===== src/rtl/sub_array_reorder_sequencer_pkg.sv =====
// Shared types and helpers for the array-conversion reorder blocks.
package array_ops_pkg;

  typedef enum logic [1:0] {
    LOAD    = 2'd0,
    DRAIN_A = 2'd1,
    DRAIN_B = 2'd2
  } seq_state_e;

  // Counter width for a 0..n-1 index; never narrower than one bit.
  function automatic int unsigned cnt_width(input int unsigned n);
    return (n <= 1) ? 1 : $clog2(n);
  endfunction

endpackage


===== src/rtl/sub_array_reorder_sequencer_if.sv =====
// Serial element streams into and out of the reorder sequencer.
interface sub_array_reorder_sequencer_if #(
  parameter int unsigned BIT_WIDTH = 4
);
  logic [BIT_WIDTH-1:0] in_data;
  logic                 in_valid;
  logic                 in_ready;
  logic [BIT_WIDTH-1:0] out_data;
  logic                 out_valid;
  logic                 out_ready;
  logic                 out_last;

  modport master (
    output in_data, in_valid, out_ready,
    input  in_ready, out_data, out_valid, out_last
  );

  modport slave (
    input  in_data, in_valid, out_ready,
    output in_ready, out_data, out_valid, out_last
  );
endinterface


===== src/rtl/sub_array_reorder_sequencer_index_counter.sv =====
// 2-D nested index counter over rows row_lo..row_hi and columns 0..COLS-1.
module sub_block_index_counter
  import array_ops_pkg::*;
#(
  parameter int unsigned ROWS      = 8,
  parameter int unsigned COLS      = 8,
  parameter bit          ROW_INNER = 1'b0
) (
  input  logic                          clk,
  input  logic                          rst_n,
  input  logic                          ld_i,
  input  logic [cnt_width(ROWS)-1:0]    ld_row_i,
  input  logic                          en_i,
  input  logic [cnt_width(ROWS)-1:0]    row_lo_i,
  input  logic [cnt_width(ROWS)-1:0]    row_hi_i,
  output logic [cnt_width(ROWS)-1:0]    r_o,
  output logic [cnt_width(COLS)-1:0]    c_o,
  output logic                          wrap_c
);

  localparam int unsigned RW = cnt_width(ROWS);
  localparam int unsigned CW = cnt_width(COLS);

  logic [RW-1:0] r_q, r_d;
  logic [CW-1:0] c_q, c_d;
  logic          row_end;
  logic          col_end;

  assign row_end = (r_q == row_hi_i);
  assign col_end = (c_q == CW'(COLS - 1));
  assign wrap_c  = en_i & row_end & col_end;
  assign r_o     = r_q;
  assign c_o     = c_q;

  // Next index: explicit load wins, otherwise step with the chosen inner loop.
  always_comb begin
    r_d = r_q;
    c_d = c_q;
    if (ld_i) begin
      r_d = ld_row_i;
      c_d = '0;
    end else if (en_i) begin
      if (ROW_INNER) begin
        if (row_end) begin
          r_d = row_lo_i;
          c_d = col_end ? '0 : c_q + CW'(1);
        end else begin
          r_d = r_q + RW'(1);
        end
      end else begin
        if (col_end) begin
          c_d = '0;
          r_d = row_end ? row_lo_i : r_q + RW'(1);
        end else begin
          c_d = c_q + CW'(1);
        end
      end
    end
  end

  // Index registers.
  always_ff @(posedge clk or negedge rst_n) begin
    if (!rst_n) begin
      r_q <= '0;
      c_q <= '0;
    end else begin
      r_q <= r_d;
      c_q <= c_d;
    end
  end

endmodule


===== src/rtl/sub_array_reorder_sequencer.sv =====
// Buffers a row-major ROWS x COLS frame and replays it in sub-row
// column-major slot order: rows below SUB_ROWS first, then the rest.
module sub_array_reorder_sequencer
  import array_ops_pkg::*;
#(
  parameter int unsigned BIT_WIDTH = 4,
  parameter int unsigned ROWS      = 8,
  parameter int unsigned COLS      = 8,
  parameter int unsigned SUB_ROWS  = 4
) (
  input  logic                          clk,
  input  logic                          rst_n,
  sub_array_reorder_sequencer_if.slave  bus,
  output logic                          busy
);

  localparam int unsigned RW = cnt_width(ROWS);
  localparam int unsigned CW = cnt_width(COLS);

  if (SUB_ROWS < 1 || SUB_ROWS > ROWS) begin : g_bad_sub_rows
    $error("SUB_ROWS must lie in 1..ROWS");
  end

  seq_state_e st_q, st_d;

  logic [BIT_WIDTH-1:0] frame_q [ROWS][COLS];

  logic [RW-1:0] ld_r;
  logic [CW-1:0] ld_c;
  logic [RW-1:0] dr_r;
  logic [CW-1:0] dr_c;
  logic [RW-1:0] dr_row_lo;
  logic [RW-1:0] dr_row_hi;
  logic [RW-1:0] dr_ld_row;
  logic          load_en;
  logic          load_wrap;
  logic          drain_en;
  logic          drain_wrap;
  logic          drain_at_end;

  logic                 in_ready_c;
  logic                 out_valid_c;
  logic                 out_last_c;
  logic [BIT_WIDTH-1:0] out_data_c;
  logic                 busy_c;

  assign load_en      = bus.in_valid & in_ready_c;
  assign drain_en     = out_valid_c & bus.out_ready;
  assign dr_row_lo    = (st_q == DRAIN_B) ? RW'(SUB_ROWS) : '0;
  assign dr_row_hi    = (st_q == DRAIN_B) ? RW'(ROWS - 1) : RW'(SUB_ROWS - 1);
  assign dr_ld_row    = (st_q == DRAIN_A && SUB_ROWS < ROWS) ? RW'(SUB_ROWS) : '0;
  assign drain_at_end = (dr_r == dr_row_hi) && (dr_c == CW'(COLS - 1));

  // Row-major write position for the incoming stream.
  sub_block_index_counter #(
    .ROWS(ROWS), .COLS(COLS), .ROW_INNER(1'b0)
  ) u_load_cnt (
    .clk(clk), .rst_n(rst_n),
    .ld_i(1'b0), .ld_row_i('0), .en_i(load_en),
    .row_lo_i('0), .row_hi_i(RW'(ROWS - 1)),
    .r_o(ld_r), .c_o(ld_c), .wrap_c(load_wrap)
  );

  // Column-major read position; reloaded at each sub-block boundary.
  sub_block_index_counter #(
    .ROWS(ROWS), .COLS(COLS), .ROW_INNER(1'b1)
  ) u_drain_cnt (
    .clk(clk), .rst_n(rst_n),
    .ld_i(drain_wrap), .ld_row_i(dr_ld_row), .en_i(drain_en),
    .row_lo_i(dr_row_lo), .row_hi_i(dr_row_hi),
    .r_o(dr_r), .c_o(dr_c), .wrap_c(drain_wrap)
  );

  // Next state and stream outputs, all derived from state, counters and buffer.
  always_comb begin
    st_d        = st_q;
    in_ready_c  = 1'b0;
    out_valid_c = 1'b0;
    out_last_c  = 1'b0;
    out_data_c  = '0;
    busy_c      = 1'b1;
    case (st_q)
      LOAD: begin
        in_ready_c = 1'b1;
        busy_c     = (ld_r != '0) || (ld_c != '0);
        if (load_wrap) st_d = DRAIN_A;
      end
      DRAIN_A: begin
        out_valid_c = 1'b1;
        out_data_c  = frame_q[dr_r][dr_c];
        out_last_c  = (SUB_ROWS == ROWS) && drain_at_end;
        if (drain_wrap) st_d = (SUB_ROWS < ROWS) ? DRAIN_B : LOAD;
      end
      DRAIN_B: begin
        out_valid_c = 1'b1;
        out_data_c  = frame_q[dr_r][dr_c];
        out_last_c  = drain_at_end;
        if (drain_wrap) st_d = LOAD;
      end
      default: st_d = LOAD;
    endcase
  end

  // State register.
  always_ff @(posedge clk or negedge rst_n) begin
    if (!rst_n) st_q <= LOAD;
    else        st_q <= st_d;
  end

  // Frame storage; contents are don't-care until written.
  always_ff @(posedge clk) begin
    if (load_en) frame_q[ld_r][ld_c] <= bus.in_data;
  end

  assign bus.in_ready  = in_ready_c;
  assign bus.out_valid = out_valid_c;
  assign bus.out_last  = out_last_c;
  assign bus.out_data  = out_data_c;
  assign busy          = busy_c;

endmodule


===== src/flat_wrapper.sv =====
// flat-port wrapper written by rule: the top's interface ports become plain ports
module sub_array_reorder_sequencer_flat import array_ops_pkg::*;
#(
  parameter int unsigned BIT_WIDTH = 4,
  parameter int unsigned ROWS      = 8,
  parameter int unsigned COLS      = 8,
  parameter int unsigned SUB_ROWS  = 4
)
  (clk, rst_n, busy, bus_in_data, bus_in_valid, bus_out_ready, bus_in_ready, bus_out_data, bus_out_valid, bus_out_last);
  sub_array_reorder_sequencer_if #(.BIT_WIDTH(BIT_WIDTH)) bus_i ();
  input  logic clk;
  input  logic rst_n;
  output logic busy;
  input wire logic [$bits(bus_i.in_data)-1:0] bus_in_data;
  input wire logic [$bits(bus_i.in_valid)-1:0] bus_in_valid;
  input wire logic [$bits(bus_i.out_ready)-1:0] bus_out_ready;
  output wire logic [$bits(bus_i.in_ready)-1:0] bus_in_ready;
  output wire logic [$bits(bus_i.out_data)-1:0] bus_out_data;
  output wire logic [$bits(bus_i.out_valid)-1:0] bus_out_valid;
  output wire logic [$bits(bus_i.out_last)-1:0] bus_out_last;
  assign bus_i.in_data = bus_in_data;
  assign bus_i.in_valid = bus_in_valid;
  assign bus_i.out_ready = bus_out_ready;
  assign bus_in_ready = bus_i.in_ready;
  assign bus_out_data = bus_i.out_data;
  assign bus_out_valid = bus_i.out_valid;
  assign bus_out_last = bus_i.out_last;
  sub_array_reorder_sequencer #(.BIT_WIDTH(BIT_WIDTH), .ROWS(ROWS), .COLS(COLS), .SUB_ROWS(SUB_ROWS)) u_core (.clk(clk), .rst_n(rst_n), .bus(bus_i), .busy(busy));
endmodule

===== config.mk =====
export PLATFORM = asap7
export DESIGN_NAME = sub_array_reorder_sequencer_flat
export DESIGN_NICKNAME = d
export VERILOG_FILES = /design/src/rtl/sub_array_reorder_sequencer_pkg.sv /design/src/rtl/sub_array_reorder_sequencer_if.sv /design/src/rtl/sub_array_reorder_sequencer_index_counter.sv /design/src/rtl/sub_array_reorder_sequencer.sv /design/src/flat_wrapper.sv
export SDC_FILE = /design/constraint.sdc
export NUM_CORES = 1
export LEC_CHECK = 0
export ABC_AREA = 1
export BUFFER_PORTS_ARGS = -buffer_cell BUFx2_ASAP7_75t_R
export CAP_MARGIN = 20
export CORE_UTILIZATION = 45
export CORNER = WC
export CTS_CLUSTER_SIZE = 12
export DETAILED_ROUTE_END_ITERATION = 10
export MAX_ROUTING_LAYER = M5
export SLEW_MARGIN = 30
export SYNTH_ARGS = -nofsm -noshare
export SYNTH_HDL_FRONTEND = slang
export SYNTH_HIERARCHICAL = 1
export SYNTH_MINIMUM_KEEP_SIZE = 0
export SYNTH_SLANG_ARGS = --single-unit

===== constraint.sdc =====
# times in ps, capacitances in fF
create_clock -name clk -period 510 [get_ports clk]
set_input_delay 25.5 -clock clk [delete_from_list [all_inputs] [get_ports clk]]
set_output_delay 25.5 -clock clk [all_outputs]
set_load 5 [all_outputs]

# Word level (Yosys, flattened, before mapping)
# Memories as Yosys holds them, arrays and structs flattened.
# Index checks and enable logic that the tools add are counted.
[op_classes]
addsub = 4
order_cmp = 3
eq_ne = 9
muxes = 28
bitwise_logic = 8
reduce_logical = 12
[ops]
columns = ["cell", "count"]
rows = [
  ["two-way mux 3 bit", 12],
  ["two-way mux 32 bit", 1],
  ["two-way mux 4 bit", 4],
  ["adder 3 x 1 -> 3 bit, second input constant", 4],
  ["binary-select mux 4 bit (select 3 bit)", 1],
  ["demux 4 bit (select 3 bit)", 1],
  ["equality test 3 bit, second input constant", 3],
  ["greater-or-equal comparator 4 bit, second input constant", 2],
  ["inverter 3 -> 4 bit", 2],
  ["bitwise AND 1 bit", 6],
  ["two-way mux 2 bit", 3],
  ["inequality test 2 x 1 -> 1 bit, second input constant", 3],
  ["case mux 2 bit (3 select lines)", 1],
  ["nonzero test 3 bit", 2],
  ["two-way mux 1 bit", 5],
  ["< comparator 4 x 1 -> 1 bit, second input constant", 1],
  ["AND reduction 2 bit", 2],
  ["nonzero test 2 bit", 2],
  ["equality test 3 bit", 1],
  ["AND reduction 3 bit", 1],
  ["equality test 2 x 1 -> 1 bit, second input constant", 1],
  ["equality test 2 bit, second input constant", 1],
  ["logical AND 1 bit", 2],
  ["logical NOT 2 bit", 1],
  ["2 further kinds", 2],
]
[totals]
reg_bits = 14
mem_bits_rw = 256
inputBits = 8
out_inout_bits = 8
word_cells = 70
memories = 1
[memory_table]
columns = ["memory", "words", "width", "read_ports", "rd_ports_with_merged_regs", "wr", "line_no", "text"]
rows = [
  ["u_core.frame_q", 8, 32, 1, 0, 1, "sub_array_reorder_sequencer.sv:26", "logic [BIT_WIDTH-1:0] frame_q [ROWS][COLS];"],
]

# Logic depth before layout (Yosys ltp)
# Gate-level depths: netlist (run 1).
[logic_depth]
depth_word = 8
mapped_depth = 12
mapped_depth_nobuf = 11

# By module
# Netlist (run 1), hierarchy kept.
[modules_own_cells]
columns = ["module", "n_inst", "cells_each", "area_per_inst_um2", "seq_area_each_um2"]
rows = [
  ["sub_array_reorder_sequencer", 1, 1549, 200.592, 75.408],
  ["sub_block_index_counter at u_core.u_drain_cnt", 1, 63, 8.209, 2.274],
  ["sub_block_index_counter at u_core.u_load_cnt", 1, 57, 7.523, 2.274],
]

# Least setup slack after synthesis (run 1)
# No wires, ideal clock.
[synth_path]
path_kind = "register -> register"
from = "register u_core.st_q[0]"
to = "register u_core.u_drain_cnt.c_q[2] (netlist: u_core/u_drain_cnt/c_o[2])"
setup_time_ps = 35.8
t_arrival_ps = 586.5
t_required_ps = 474.2
path_slack_ps = -112.3
stages_incl_launch_ff = 13
n_path_buf = 1
synth_period_minus_slack_ps = 622.3
path_cell_list = "DFFASRHQNx1 -> INVx1 -> NOR2x1 -> NOR2x1 -> INVx1 -> AND2x2 -> NAND3x1 -> NOR2x1 -> BUFx2 -> INVx1 -> AND3x1 -> OAI21x1 -> NAND2x2"
[synth_via]
elab_cells_between_ends = 13
cone_classes = "3 x eq/ne; 3 x mux; 3 x bitwise; 4 x reduce/logical"
[synth_lines]
columns = ["item", "line_no", "text"]
rows = [
  ["from (decl)", "sub_array_reorder_sequencer.sv:24", "seq_state_e st_q, st_d;"],
  ["from (signal assigned)", "sub_array_reorder_sequencer.sv:107", "else st_q <= st_d;"],
  ["equality test 2 bit *", "sub_array_reorder_sequencer.sv:50", "assign dr_row_hi = (st_q == DRAIN_B) ? RW'(ROWS - 1) : RW'(SUB_ROWS - 1);"],
  ["two-way mux 3 bit *", "sub_array_reorder_sequencer.sv:50", ""],
  ["via u_core.dr_row_hi[2]", "sub_array_reorder_sequencer.sv:33", "logic [RW-1:0] dr_row_hi;"],
  ["equality test 3 bit *", "sub_array_reorder_sequencer_index_counter.sv:29", "assign row_end = (r_q == row_hi_i);"],
  ["bitwise AND 1 bit * (2 in series)", "sub_array_reorder_sequencer_index_counter.sv:31", "assign wrap_c = en_i & row_end & col_end;"],
  ["via u_core.drain_wrap", "sub_array_reorder_sequencer.sv:38", "logic drain_wrap;"],
  ["nonzero test 2 bit (no line)", "n/a", ""],
  ["AND reduction 2 bit (no line)", "n/a", ""],
  ["to (signal assigned)", "sub_array_reorder_sequencer_index_counter.sv:65", "c_q <= '0;"],
  ["to (signal assigned)", "sub_array_reorder_sequencer_index_counter.sv:68", "c_q <= c_d;"],
  ["to (decl)", "sub_array_reorder_sequencer_index_counter.sv:25", "logic [CW-1:0] c_q, c_d;"],
]
# Mark *: on every way through the listed nets, which the timed path passes. The rest lies on a longest branch.
# A chain may end at the register's enable or synchronous reset.

# Final worst setup path (run 1)
[layout_path]
from = "register u_core.u_drain_cnt.r_q[0] (netlist: u_core/u_drain_cnt/r_o[0])"
to = "output port bus_out_data[1]"
[layout_via]
elab_chain_cells = 5
[layout_rtl]
columns = ["item", "line_no", "text"]
rows = [
  ["from (decl)", "sub_array_reorder_sequencer_index_counter.sv:24", "logic [RW-1:0] r_q, r_d;"],
  ["from (signal assigned)", "sub_array_reorder_sequencer_index_counter.sv:67", "r_q <= r_d;"],
  ["memory (8 x 32 bit)", "n/a", ""],
  ["binary-select mux 4 bit (select 3 bit)", "sub_array_reorder_sequencer.sv:90, sub_array_reorder_sequencer.sv:96", ""],
  ["two-way mux 4 bit (implied by the code) (2 in series)", "sub_array_reorder_sequencer.sv:90, sub_array_reorder_sequencer.sv:96", ""],
  ["two-way mux 4 bit", "n/a", ""],
  ["to (decl)", "flat_wrapper.sv:18", "output wire logic [$bits(bus_i.out_data)-1:0] bus_out_data;"],
]
# Every way passes these cells. The select of a mux whose other input is x is not followed.

==> out/metrics.yaml, run 1 <==
status: "complete, but fails checks"
violations: "setup timing"
ratio_of_cells_with_drive_above_1_in_the_final_layout: 0.3269
drt-vias-per-instance: 7.157
diodes: 0
boundary_pins: 16
design.die.area_um2: 572.4
worst_slack_ps: -108.2
ys_seq_area_frac: 0.3696
fin_area_um2: 233.6
maxCapViolations: 0
syn_area_per_cell_um2: 0.1296
syn_to_final_growth_pct: 7.974
wl_m4_um: 208
initial_utilization: 0.4579
ant_nets: 0
ir_worst_vdd_uv: 3558
dpl.hpwl_um: 2959
finalPower_mw: 1.484
wl_per_cell_um: 2.335
crit_arrival_ps: 593
relSlewSlack: 0.4165
endpoint_kind: "output port"
timing.critical_path.fanout_max: 9
hold_slack_ps: 5.447
critPathKind: "flop to output port"
max_clock_freq_ghz: 1.618
synth_cell_types: 40
synth-async-reset-ratio: 0.05185
postPlaceCellArea_um2: 220.7
power.static_leakage_nw: 3179
final_period_minus_worst_setup_slack_ps: 618.2
worst_setup_hold_path_clk_slew_ps: 19
track_usage: 0.1240
slew_viol_final: 0
fin_skew_ps: 13.37
worst_hold_path_type: "input pin to flop"
first_pass_iters: 4
final-hold-violation-count: 0
critical_path.cell_chain: "INVx4 -> BUFx12f -> BUFx4f -> BUFx2 -> NOR2x1 -> OA21x2 -> NAND2x1 -> NAND2x1 -> NAND2x1 -> NAND2x1 -> AOI21x1 -> BUFx3"
grt_setup_unrepaired: "yes"
width_of_the_die_um: 23.93
synth_warnings: 35
gp_congestion: 0.5632
floorplan.die.height_um: 23.93
synth_top_area_cell: "DFFHQNx1_ASAP7_75t_R"
fp.coreArea_um2: 472.4
synth_ff_type: "DFFHQNx1_ASAP7_75t_R"
tightest_slew_ps: 186.7
cts_num_sinks: 270
clock_tree.htree_level_count: 1
grt_remaining_overflow: 0
post_synth_instance_area_um2: 216.3
p_per_area_nw_per_um2: 6354
worst_setup_path_start_kind: "flop"
placement_rows: 80
r2r_slack_ps: 20
largest_net_degree_at_the_start_of_global_routing: 47
wl_m3_um: 2236
m2Wirelength_um: 1959
synth-seq-cells: 270
cts_root_buf: "BUFx8_ASAP7_75t_R"
finalCritPeriodShare: 1.212
report.final.setup_viol: 5
route.final.wire_length_um: 4466
insertion_delay_ps: 136
synth_cells: 1669
cts_tree: "built"
io_buffer_count: 15
slowest_stage: "DFFASRHQNx1_ASAP7_75t_R"
critical_path.max_stage_delay_ps: 109
dr.first_iter.drc_count: 193
grt_first_pass_wirelength_um: 6816
first_global_vias: 12241
tritoncts_buffer_count: 26
layout.nets: 1757
cell_mode_on_critical_path: "NAND2x1_ASAP7_75t_R"
synth.top_cells.by_area: "DFFHQNx1_ASAP7_75t_R 35%, NAND2x1_ASAP7_75t_R 11%, OA21x2_ASAP7_75t_R 8.4%"
max-clock-path-buffers: 3
critPathRequiredTime_ps: 485
most_common_library_cells_after_synthesis: "263 x NAND2x1_ASAP7_75t_R, 256 x DFFHQNx1_ASAP7_75t_R, 178 x NOR2x1_ASAP7_75t_R, 178 x OA21x2_ASAP7_75t_R, 155 x AOI21x1_ASAP7_75t_R"
remaining_drc_errors: 0
yosys.cell_count.top_type: "NAND2x1_ASAP7_75t_R"
vias: 13692
yosys.area.top_type_share: 0.3451
==> flip-flops by register name (all words and copies together), names as in the netlist <==
register,count
u_core/st_q,2
u_core/u_load_cnt/c_o,3
u_core/u_drain_cnt/r_o,3
u_core/u_load_cnt/r_o,3
u_core/u_drain_cnt/c_o,3
u_core/frame_q,256
==> kinds of logic (layout without fill, tap and decap cells) <==
group,Yosys count,after routing,synth area share
DFF,270,270,0.3696
other,4,37,0.0008088
AOI/OAI and AO/OA,571,571,0.2856
buffers and inverters,255,306,0.08398
and+or+nand+nor,554,554,0.2488
xor gates and xnor gates,15,15,0.01112
==> final timing paths <==
| kind | from | to | cells past startpoint |
|---|---|---|---|
| worst max-delay path | u_core/u_drain_cnt/r_o[0] | bus_out_data[1] | 12 |
| worst min-delay path | bus_in_data[1] | u_core/frame_q[0][1] | 4 |
| min in group asynchronous | rst_n | u_core/u_load_cnt/r_o[2] | 6 |
| max in group asynchronous | rst_n | u_core/u_drain_cnt/c_o[1] | 6 |
| worst max register to register | u_core/st_q[1] | u_core/frame_q[2][27] | 7 |
| worst min register to register | u_core/frame_q[1][21] | u_core/frame_q[1][21] | 2 |
==> worst max-delay path: cells and delay by family, from the launching register on <==
family	cells	cell delay (ps)
AOI/OAI and AO/OA	2	59
buffers and inverters	5	187
and+or+nand+nor	5	98
DFF	1	109
==> metrics by stage <==
| step | std cells | worst slack [ps] | util | setup TNS (ps) |
|---|---|---|---|---|
| 2_1_floorplan | 1702 | 4.035 | - | 0 |
| 3_3_place_gp | 1852 | 13.78 | 0.4671 | 0 |
| 3_5_place_dp | 1852 | 8.856 | 0.4672 | 0 |
| 4_1_cts | 1897 | -115.0 | 0.4901 | -436.3 |
| 5_1_grt | 1913 | -129.9 | 0.4944 | -523.3 |
| 6_report | 1913 | -108.2 | 0.4944 | -426.3 |
==> final cells by class <==
class                   count  area [um2]
repair buffers            116       12.41
inverters                 158       7.625
tie cells                  37       1.618
multi-input cells        1140       118.7
clock buffers              31       8.515
flip-flops and latches    270       79.96
fillers                  2416       238.8
clock inverters             1      0.1021
well taps                 160       4.666
==> placed cells by master (no fill, tap or decap), drive strengths merged, types with 4 or more instances in the layout <==
cell type | netlist | layout
AND3 | 25 | 25
AND2 | 5 | 5
AOI21 | 155 | 155
INV | 158 | 159
DFFHQN | 256 | 256
OAI21 | 90 | 90
AO21 | 143 | 143
XOR2 | 7 | 7
TIEHI | 3 | 22
TIELO | 1 | 15
OA21 | 178 | 178
BUF | 97 | 147
NAND3 | 4 | 4
NOR2 | 179 | 179
NAND2 | 331 | 331
DFFASRHQN | 14 | 14
AOI211 | 4 | 4
XNOR2 | 8 | 8
NOR3 | 6 | 6
==> report_power, final <==
part / switching [mW] / internal, mW
combinational: 0.170 / 0.168
clock: 0.187 / 0.275
sequential: 0.0471 / 0.634
total: 0.404 / 1.08
==> routing by layer <==
layer | track usage | share of wire | vias up
M1 | - | - | 5490
M2 | 0.2374 | 0.44 | 7775
M3 | 0.1989 | 0.50 | 385
M4 | 0.01299 | 0.047 | 42
M5 | 0.01134 | 0.014 | 0
M6 | - | 0 | 0
M7 | - | 0 | -
==> timing repair <==
| item | 4_1_cts | 5_1_grt |
|---|---|---|
| pin swaps | 1 | 3 |
| hold endpoints to repair | 27 | 0 |
| gates resized for setup | 33 | 18 |
| setup buffers | 3 | 16 |
| endpoints found under the setup margin | 6 | 11 |
| hold buffers | 10 | 0 |
No activity file was read; power rests on OpenSTA's default activity.
==> inputs of run 2 (changes only) <==
--- a/config.mk
+++ b/config.mk
@@ -12,6 +12,7 @@
 export CORNER = WC
 export CTS_CLUSTER_SIZE = 12
 export DETAILED_ROUTE_END_ITERATION = 10
+export HOLD_SLACK_MARGIN = 6.0
 export MAX_ROUTING_LAYER = M5
 export SLEW_MARGIN = 30
 export SYNTH_ARGS = -nofsm -noshare
==> run 2 against run 1 <==
  * Maximum frequency about the same
  * Critical path type unchanged
  * Sequential cell count is the same
  * Highest routed layer unchanged
  * Routed wire length about the same
  * The flow still finishes with violations (setup timing)
==> out/metrics.yaml, run 2 (synthesis results as in run 1) <==
status: "complete, but fails checks"  # unchanged
violations: "setup timing"  # unchanged
fin_util: 0.4948  # was 0.4944
cts_root_buf: "BUFx8_ASAP7_75t_R"  # unchanged
max_clock_freq_ghz: 1.617  # was 1.618 GHz
grt_remaining_overflow: 0  # unchanged
final_cell_mix: "262 x NAND2x1_ASAP7_75t_R, 256 x DFFHQNx1_ASAP7_75t_R, 178 x OA21x2_ASAP7_75t_R, 175 x NOR2x1_ASAP7_75t_R, 155 x AOI21x1_ASAP7_75t_R"  # unchanged
placement_rows: 80  # unchanged
layout_commonest_cell: "NAND2x1_ASAP7_75t_R"  # unchanged
layout.nets: 1759  # was 1,757
cts_tree: "built"  # unchanged
worst_setup_hold_path_clk_slew_ps: 19  # about the same
syn_to_final_growth_pct: 8.041  # was 7.974%
endpoint_kind: "output port"  # unchanged
seq_power_share: 0.459  # about the same
finalCritPeriodShare: 1.213  # was 1.212
critPathKind: "flop to output port"  # unchanged
ir_worst_vdd_uv: 3553  # was 3558 uV
timing.setup.tns_ps: -427.8  # was -426.3 ps
grt_setup_unrepaired: "yes"  # unchanged
io_buffer_count: 15  # unchanged
timing.rr.start: "u_core/st_q[1]"  # unchanged
drt-vias-per-instance: 7.172  # was 7.157
wl_per_cell_um: 2.331  # was 2.335 um
layoutNonFillerInstCount: 1915  # was 1,913
m2Wirelength_um: 1961  # was 1959 um
fp.coreArea_um2: 472.4  # unchanged
timing.critical_path.fanout_max: 24  # was 9
wl_m3_um: 2233  # was 2236 um
ant_nets: 0  # unchanged
worst_hold_path_type: "input pin to asynchronous set/reset pin"  # was input pin to flop
cp-endpoint: "bus_out_data[3]"  # was bus_out_data[1]
maxCapViolations: 0  # unchanged
global_route.usage.m2: 0.2374  # about the same
share_clk_of_total_power: 0.311  # about the same
r2r_slack_ps: 21  # was 20 ps
ratio_of_cells_with_drive_above_1_in_the_final_layout: 0.3276  # was 0.3269
crit_arrival_ps: 593  # about the same
first_pass_iters: 4  # unchanged
gp_congestion: 0.5632  # unchanged
gr_peak_layer: "M2"  # unchanged
fin_skew_ps: 13.33  # was 13.37 ps
route.final.wire_length_um: 4464  # was 4466 um
wl_m4_um: 206  # was 208 um
dr.first_iter.drc_count: 178  # was 193
power.static_leakage_nw: 3181  # was 3179 nW
worst_slack_ps: -108.5  # was -108.2 ps
clock_tree.htree_level_count: 1  # unchanged
post_placement_cell_count: 1852  # unchanged
startpoint: "u_core/u_drain_cnt/r_o[0]"  # unchanged
max-clock-path-buffers: 3  # unchanged
floorplan.die.height_um: 23.93  # unchanged
ff2ff_path_depth: 7  # unchanged
slew_viol_final: 0  # unchanged
largest_register: "u_core/frame_q"  # unchanged
p_sw_frac: 0.2725  # was 0.2724
diodes: 0  # unchanged
design.die.area_um2: 572.4  # unchanged
tritoncts_buffer_count: 26  # unchanged
report.final.setup_viol: 5  # unchanged
track_usage: 0.1241  # was 0.1240
relSlewSlack: 0.3982  # was 0.4165
tightest_slew_ps: 192.6  # was 186.7 ps
dpl.hpwl_um: 2959  # unchanged
worst_setup_path_start_kind: "flop"  # unchanged
grt_first_pass_wirelength_um: 6820  # was 6816 um
insertion_delay_ps: 136  # about the same
grt.m4_usage: 0.01299  # unchanged
global_route.usage.m3: 0.1990  # was 0.1989
first_global_vias: 12259  # was 12,241
largest_net_degree_at_the_start_of_global_routing: 47  # unchanged
critPathRequiredTime_ps: 485  # about the same
cts_num_sinks: 270  # unchanged
p_per_area_nw_per_um2: 6352  # was 6354 nW/um2
initial_utilization: 0.4579  # unchanged
power.internal_mw: 1.077  # about the same
vias: 13735  # was 13,692
width_of_the_die_um: 23.93  # unchanged
r2r_end: "u_core/frame_q[3][27]"  # was u_core/frame_q[2][27]
final_period_minus_worst_setup_slack_ps: 618.5  # was 618.2 ps
final-hold-violation-count: 0  # unchanged
boundary_pins: 16  # unchanged
net-switching-power_uw: 404.6  # was 404.2 uW
remaining_drc_errors: 0  # unchanged
pwr-share-comb: 0.230  # was 0.229
number_of_flip_flops_in_the_largest_register: 256  # unchanged
## run 2: changes by cell type in the layout (fill, tap and decap cells not counted), sizes merged
cell and change:
BUF +2
## run 2: worst min-delay path by stage
stage                              from                         to  depth (start not counted)
after floorplan                   rst_n             u_core/st_q[0]                          0
after global placement            rst_n   u_core/u_load_cnt/r_o[0]                          1
after detailed placement          rst_n   u_core/u_load_cnt/r_o[2]                          1
after CTS                 bus_out_ready  u_core/u_drain_cnt/c_o[0]                          7
after global routing      bus_out_ready  u_core/u_drain_cnt/c_o[0]                          7
final                             rst_n   u_core/u_load_cnt/r_o[2]                          6
## run 2: what timing repair did
action	in CTS	in global routing
setup endpoints to repair	6	11
hold endpoints to repair	40	0
pin swaps	1	3
setup buffers	3	16
gates resized for setup	33	18
hold buffers	12	0
## run 2: metrics by stage
stage                     instance area (um2)  total power [mW]  hold WS, ps  setup WS, ps
after floorplan                         218.3            0.9909       -2.748         4.035
final                                   233.7             1.485        11.00        -108.5
after detailed placement                220.7             1.028        45.70         8.856
after CTS                               231.7             1.488        8.167        -115.0
after global placement                  220.7             1.027        45.78         13.78
after global routing                    233.7             1.528        10.93        -129.9
## run 2: power by group through the flow
| stage | clock, mW | sequential (mW) | combinational, mW |
|---|---|---|---|
| global placement | 0 | 0.696 | 0.331 |
| floorplan | 0 | 0.692 | 0.299 |
| CTS | 0.467 | 0.682 | 0.338 |
| detailed placement | 0 | 0.696 | 0.332 |
| finish | 0.462 | 0.682 | 0.341 |
| global route | 0.484 | 0.686 | 0.358 |
## run 2: routing by layer
| metal | part of all wire | vias to the layer above |
|---|---|---|
| M7 | 0 | - |
| M1 | - | 5494 |
| M4 | 0.046 | 44 |
| M2 | 0.44 | 7796 |
| M3 | 0.50 | 401 |
| M6 | 0 | 0 |
| M5 | 0.014 | 0 |
## run 2: worst max-delay path, stage by stage (launching register included)
cell	delay [ps]
DFFASRHQNx1_ASAP7_75t_R	102
INVx4_ASAP7_75t_R	34
BUFx12f_ASAP7_75t_R	40
BUFx12f_ASAP7_75t_R	37
AOI21x1_ASAP7_75t_R	28
OAI21x1_ASAP7_75t_R	25
AOI21x1_ASAP7_75t_R	24
NOR2x1_ASAP7_75t_R	25
AOI21x1_ASAP7_75t_R	21
NOR2x1_ASAP7_75t_R	28
AOI21x1_ASAP7_75t_R	31
BUFx3_ASAP7_75t_R	45
## run 2: cell type report
cell class              count  area [um2]
multi-input cells        1140       118.7
repair buffers            118       12.55
tie cells                  37       1.618
clock inverters             1      0.1021
well taps                 160       4.666
inverters                 158       7.625
clock buffers              31       8.515
fillers                  2418       238.7
flip-flops and latches    270       79.96
==> inputs of run 3 (changes only) <==
==> constraint.sdc (replaced) <==
# times in ps, capacitances in fF
create_clock -name clk -period 760 [get_ports clk]
set_input_delay 38 -clock clk [delete_from_list [all_inputs] [get_ports clk]]
set_output_delay 38 -clock clk [all_outputs]
set_load 5 [all_outputs]
==> run 3 against run 2 <==
  * Sequential share of layout area grew 0.87 points
  * Final area shrank 2.5%
  * Total power shrank 34%
  * Combinational power shrank 35%
  * Global-route usage grew 0.062 points
  * Routed wire length is essentially flat
  * Critical path depth shrank 1
  * Sequential cell count is the same
  * Die area is the same
  * The run now ends clean
==> out/metrics.yaml, run 3 (synthesis results as in run 1) <==
status: "completed"  # was complete, but fails checks
regArea_um2: 79.96  # unchanged
wl_per_cell_um: 2.383  # was 2.331 um
cts_root_buf: "BUFx8_ASAP7_75t_R"  # unchanged
route.final.wire_length_um: 4468  # was 4464 um
critPathRequiredTime_ps: 722  # was 485 ps
first_pass_iters: 4  # unchanged
design.die.area_um2: 572.4  # unchanged
placement_rows: 80  # unchanged
largest_register: "u_core/frame_q"  # unchanged
seq_power_share: 0.465  # was 0.459
timing.critical_path.buf_inv: 3  # was 4
drt-vias-per-instance: 7.159  # was 7.172
report.final.setup_viol: 0  # was 5
cts_num_sinks: 270  # unchanged
share_clk_of_total_power: 0.310  # was 0.311
width_of_the_die_um: 23.93  # unchanged
final-hold-violation-count: 0  # unchanged
critical_path.max_stage_delay_ps: 109  # was 102 ps
worst_slack_ps: 25.54  # was -108.5 ps
r2r_slack_ps: 129  # was 21 ps
syn_to_final_growth_pct: 5.372  # was 8.041%
critPathKind: "flop to output port"  # unchanged
dpl.hpwl_um: 3033  # was 2959 um
floorplan.die.height_um: 23.93  # unchanged
worst_setup_path_start_kind: "flop"  # unchanged
r2r_end: "u_core/u_drain_cnt/c_o[2]"  # was u_core/frame_q[3][27]
power.internal_uw: 711.3  # was 1.077 mW
holdPathStages: 4
grt_first_pass_wirelength_um: 6856  # was 6820 um
fp.coreArea_um2: 472.4  # unchanged
io_buffer_count: 15  # unchanged
maxCapViolations: 0  # unchanged
power.static_leakage_nw: 2957  # was 3181 nW
boundary_pins: 16  # unchanged
max-clock-path-buffers: 3  # unchanged
ant_nets: 0  # unchanged
worst_hold_path.endpoint: "u_core/frame_q[1][2]"
timing.setup.tns_ps: 0  # was -427.8 ps
timing.critical_path.max_delay_family: "buffers and inverters"  # unchanged
pwr-share-comb: 0.225  # was 0.230
number_of_flip_flops_in_the_largest_register: 256  # unchanged
insertion_delay_ps: 138  # was 136 ps
track_usage: 0.1247  # was 0.1241
diodes: 0  # unchanged
gp_congestion: 0.5910  # was 0.5632
hp-start: "bus_in_data[2]"
endpoint_kind: "output port"  # unchanged
dr.first_iter.drc_count: 141  # was 178
remaining_drc_errors: 0  # unchanged
tritoncts_buffer_count: 26  # unchanged
vias: 13424  # was 13,735
net-switching-power_uw: 270.4  # was 404.6 uW
worst_setup_hold_path_clk_slew_ps: 18  # was 19 ps
fin_skew_ps: 13.34  # was 13.33 ps
place_worst_setup_slack_ps: 126.7  # was 8.856 ps
layout.nets: 1721  # was 1,759
tightest_slew_ps: 208.4  # was 192.6 ps
grt_remaining_overflow: 0  # unchanged
clock_tree.htree_level_count: 1  # unchanged
relSlewSlack: 0.3487  # was 0.3982
slowest_stage: "DFFASRHQNx1_ASAP7_75t_R"  # unchanged
final.fill_count: 2439  # was 2,418
cts_tree: "built"  # unchanged
initial_utilization: 0.4579  # unchanged
p_sw_frac: 0.2746  # was 0.2725
ff2ff_path_depth: 11  # was 7
final_period_minus_worst_setup_slack_ps: 734.5
layoutNonFillerInstCount: 1875  # was 1,915
slew_viol_final: 0  # unchanged
timing.rr.start: "u_core/st_q[0]"  # was u_core/st_q[1]
timing.critical_path.fanout_max: 47  # was 24
hold_slack_ps: 14.53  # was 11.00 ps
crit_arrival_ps: 696  # was 593 ps
grt_setup_unrepaired: "no"  # was yes
first_global_vias: 12289  # was 12,259
largest_net_degree_at_the_start_of_global_routing: 55  # was 47
multi_input_logic_area_um2: 118.0  # was 118.7 um2
finalCritPeriodShare: 0.9664
max_clock_freq_ghz: 1.362
post_placement_cell_count: 1816  # was 1,852
ir_worst_vdd_uv: 1837  # was 3553 uV
layout_commonest_cell: "NAND2x1_ASAP7_75t_R"  # unchanged
worst_hold_path_type: "input pin to flop"  # was input pin to asynchronous set/reset pin
p_per_area_nw_per_um2: 4320  # was 6352 nW/um2
critical_path.cell_chain: "INVx4 -> BUFx5 -> NOR2x1 -> OAI21x1 -> AOI21x1 -> AOI211x1 -> NAND2x1 -> NAND2x1 -> AOI21x1 -> BUFx2"  # was INVx4 -> BUFx12f -> BUFx12f -> AOI21x1 -> OAI21x1 -> AOI21x1 -> NOR2x1 -> AOI21x1 -> NOR2x1 -> AOI21x1 -> BUFx3
ratio_of_cells_with_drive_above_1_in_the_final_layout: 0.3044  # was 0.3276
final_cell_mix: "263 x NAND2x1_ASAP7_75t_R, 256 x DFFHQNx1_ASAP7_75t_R, 178 x OA21x2_ASAP7_75t_R, 178 x NOR2x1_ASAP7_75t_R, 155 x AOI21x1_ASAP7_75t_R"  # was 262 x NAND2x1_ASAP7_75t_R, 256 x DFFHQNx1_ASAP7_75t_R, 178 x OA21x2_ASAP7_75t_R, 175 x NOR2x1_ASAP7_75t_R, 155 x AOI21x1_ASAP7_75t_R
run 3: changes by cell type in the layout (fill, tap and decap cells not counted), sizes merged:
cell     delta
BUF        -41
CKINVDC     +2
INV         -1
run 3: stage by stage:
step / util / instance area [um2] / total power [mW]
floorplan: - / 217.8 / 0.6657
global placement: 0.4560 / 215.4 / 0.6850
detailed placement: 0.4572 / 216.0 / 0.6864
CTS: 0.4785 / 226.0 / 0.9881
global route: 0.4825 / 227.9 / 1.014
finish: 0.4825 / 227.9 / 0.9846
run 3: cell type report:
class                      count  share of cell area
tap                          160             0.02047
inverter                     158             0.03320
multi-input combinational   1140              0.5178
timing repair buffer          80             0.03326
tie                           37            0.007100
clock buffer                  28             0.03531
clock inverter                 2            0.002111
sequential                   270              0.3508
run 3: worst max path at each step:
stage	slack [ps]	cells after the start	start	endpoint
finish	26	10	u_core/u_drain_cnt/r_o[0]	bus_out_data[1]
global route	2	10	u_core/u_drain_cnt/r_o[0]	bus_out_data[1]
CTS	11	11	u_core/u_drain_cnt/r_o[0]	bus_out_data[2]
detailed placement	127	9	u_core/u_drain_cnt/r_o[2]	bus_out_data[2]
global placement	130	11	u_core/u_drain_cnt/r_o[0]	bus_out_data[2]
floorplan	138	12	u_core/st_q[0]	u_core/u_drain_cnt/c_o[2]
run 3: metal layers:
layer / vias to the layer above / global-route usage / wire length, um
M7: - / - / 0
M6: 0 / - / 0
M5: 0 / 0.01233 / 54
M4: 49 / 0.01641 / 240
M3: 405 / 0.2012 / 2227
M2: 7553 / 0.2332 / 1945
M1: 5417 / - / -
run 3: worst register-to-register path: cells and delay by family (launching register included):
kind | cells | stage delay [ps]
AND/OR/NAND/NOR | 7 | 339
flip-flops | 1 | 102
AO/OA/AOI/OAI | 1 | 24
buffers and inverters | 3 | 135
run 3: repair_timing:
action / 4_1_cts / 5_1_grt
pin swaps: 1 / 0
endpoints found under the hold margin: 50 / 2
resized for setup: 0 / 6
setup buffers: 3 / 3
setup endpoints to repair: 4 / 4
hold buffers: 16 / 1
run 3: power by group through the flow:
stage / logic [mW] / clock network [mW] / registers (mW)
2_1_floorplan: 0.201 / 0 / 0.465
3_3_place_gp: 0.217 / 0 / 0.468
3_5_place_dp: 0.219 / 0 / 0.468
4_1_cts: 0.221 / 0.308 / 0.458
5_1_grt: 0.233 / 0.320 / 0.461
6_report: 0.222 / 0.305 / 0.458
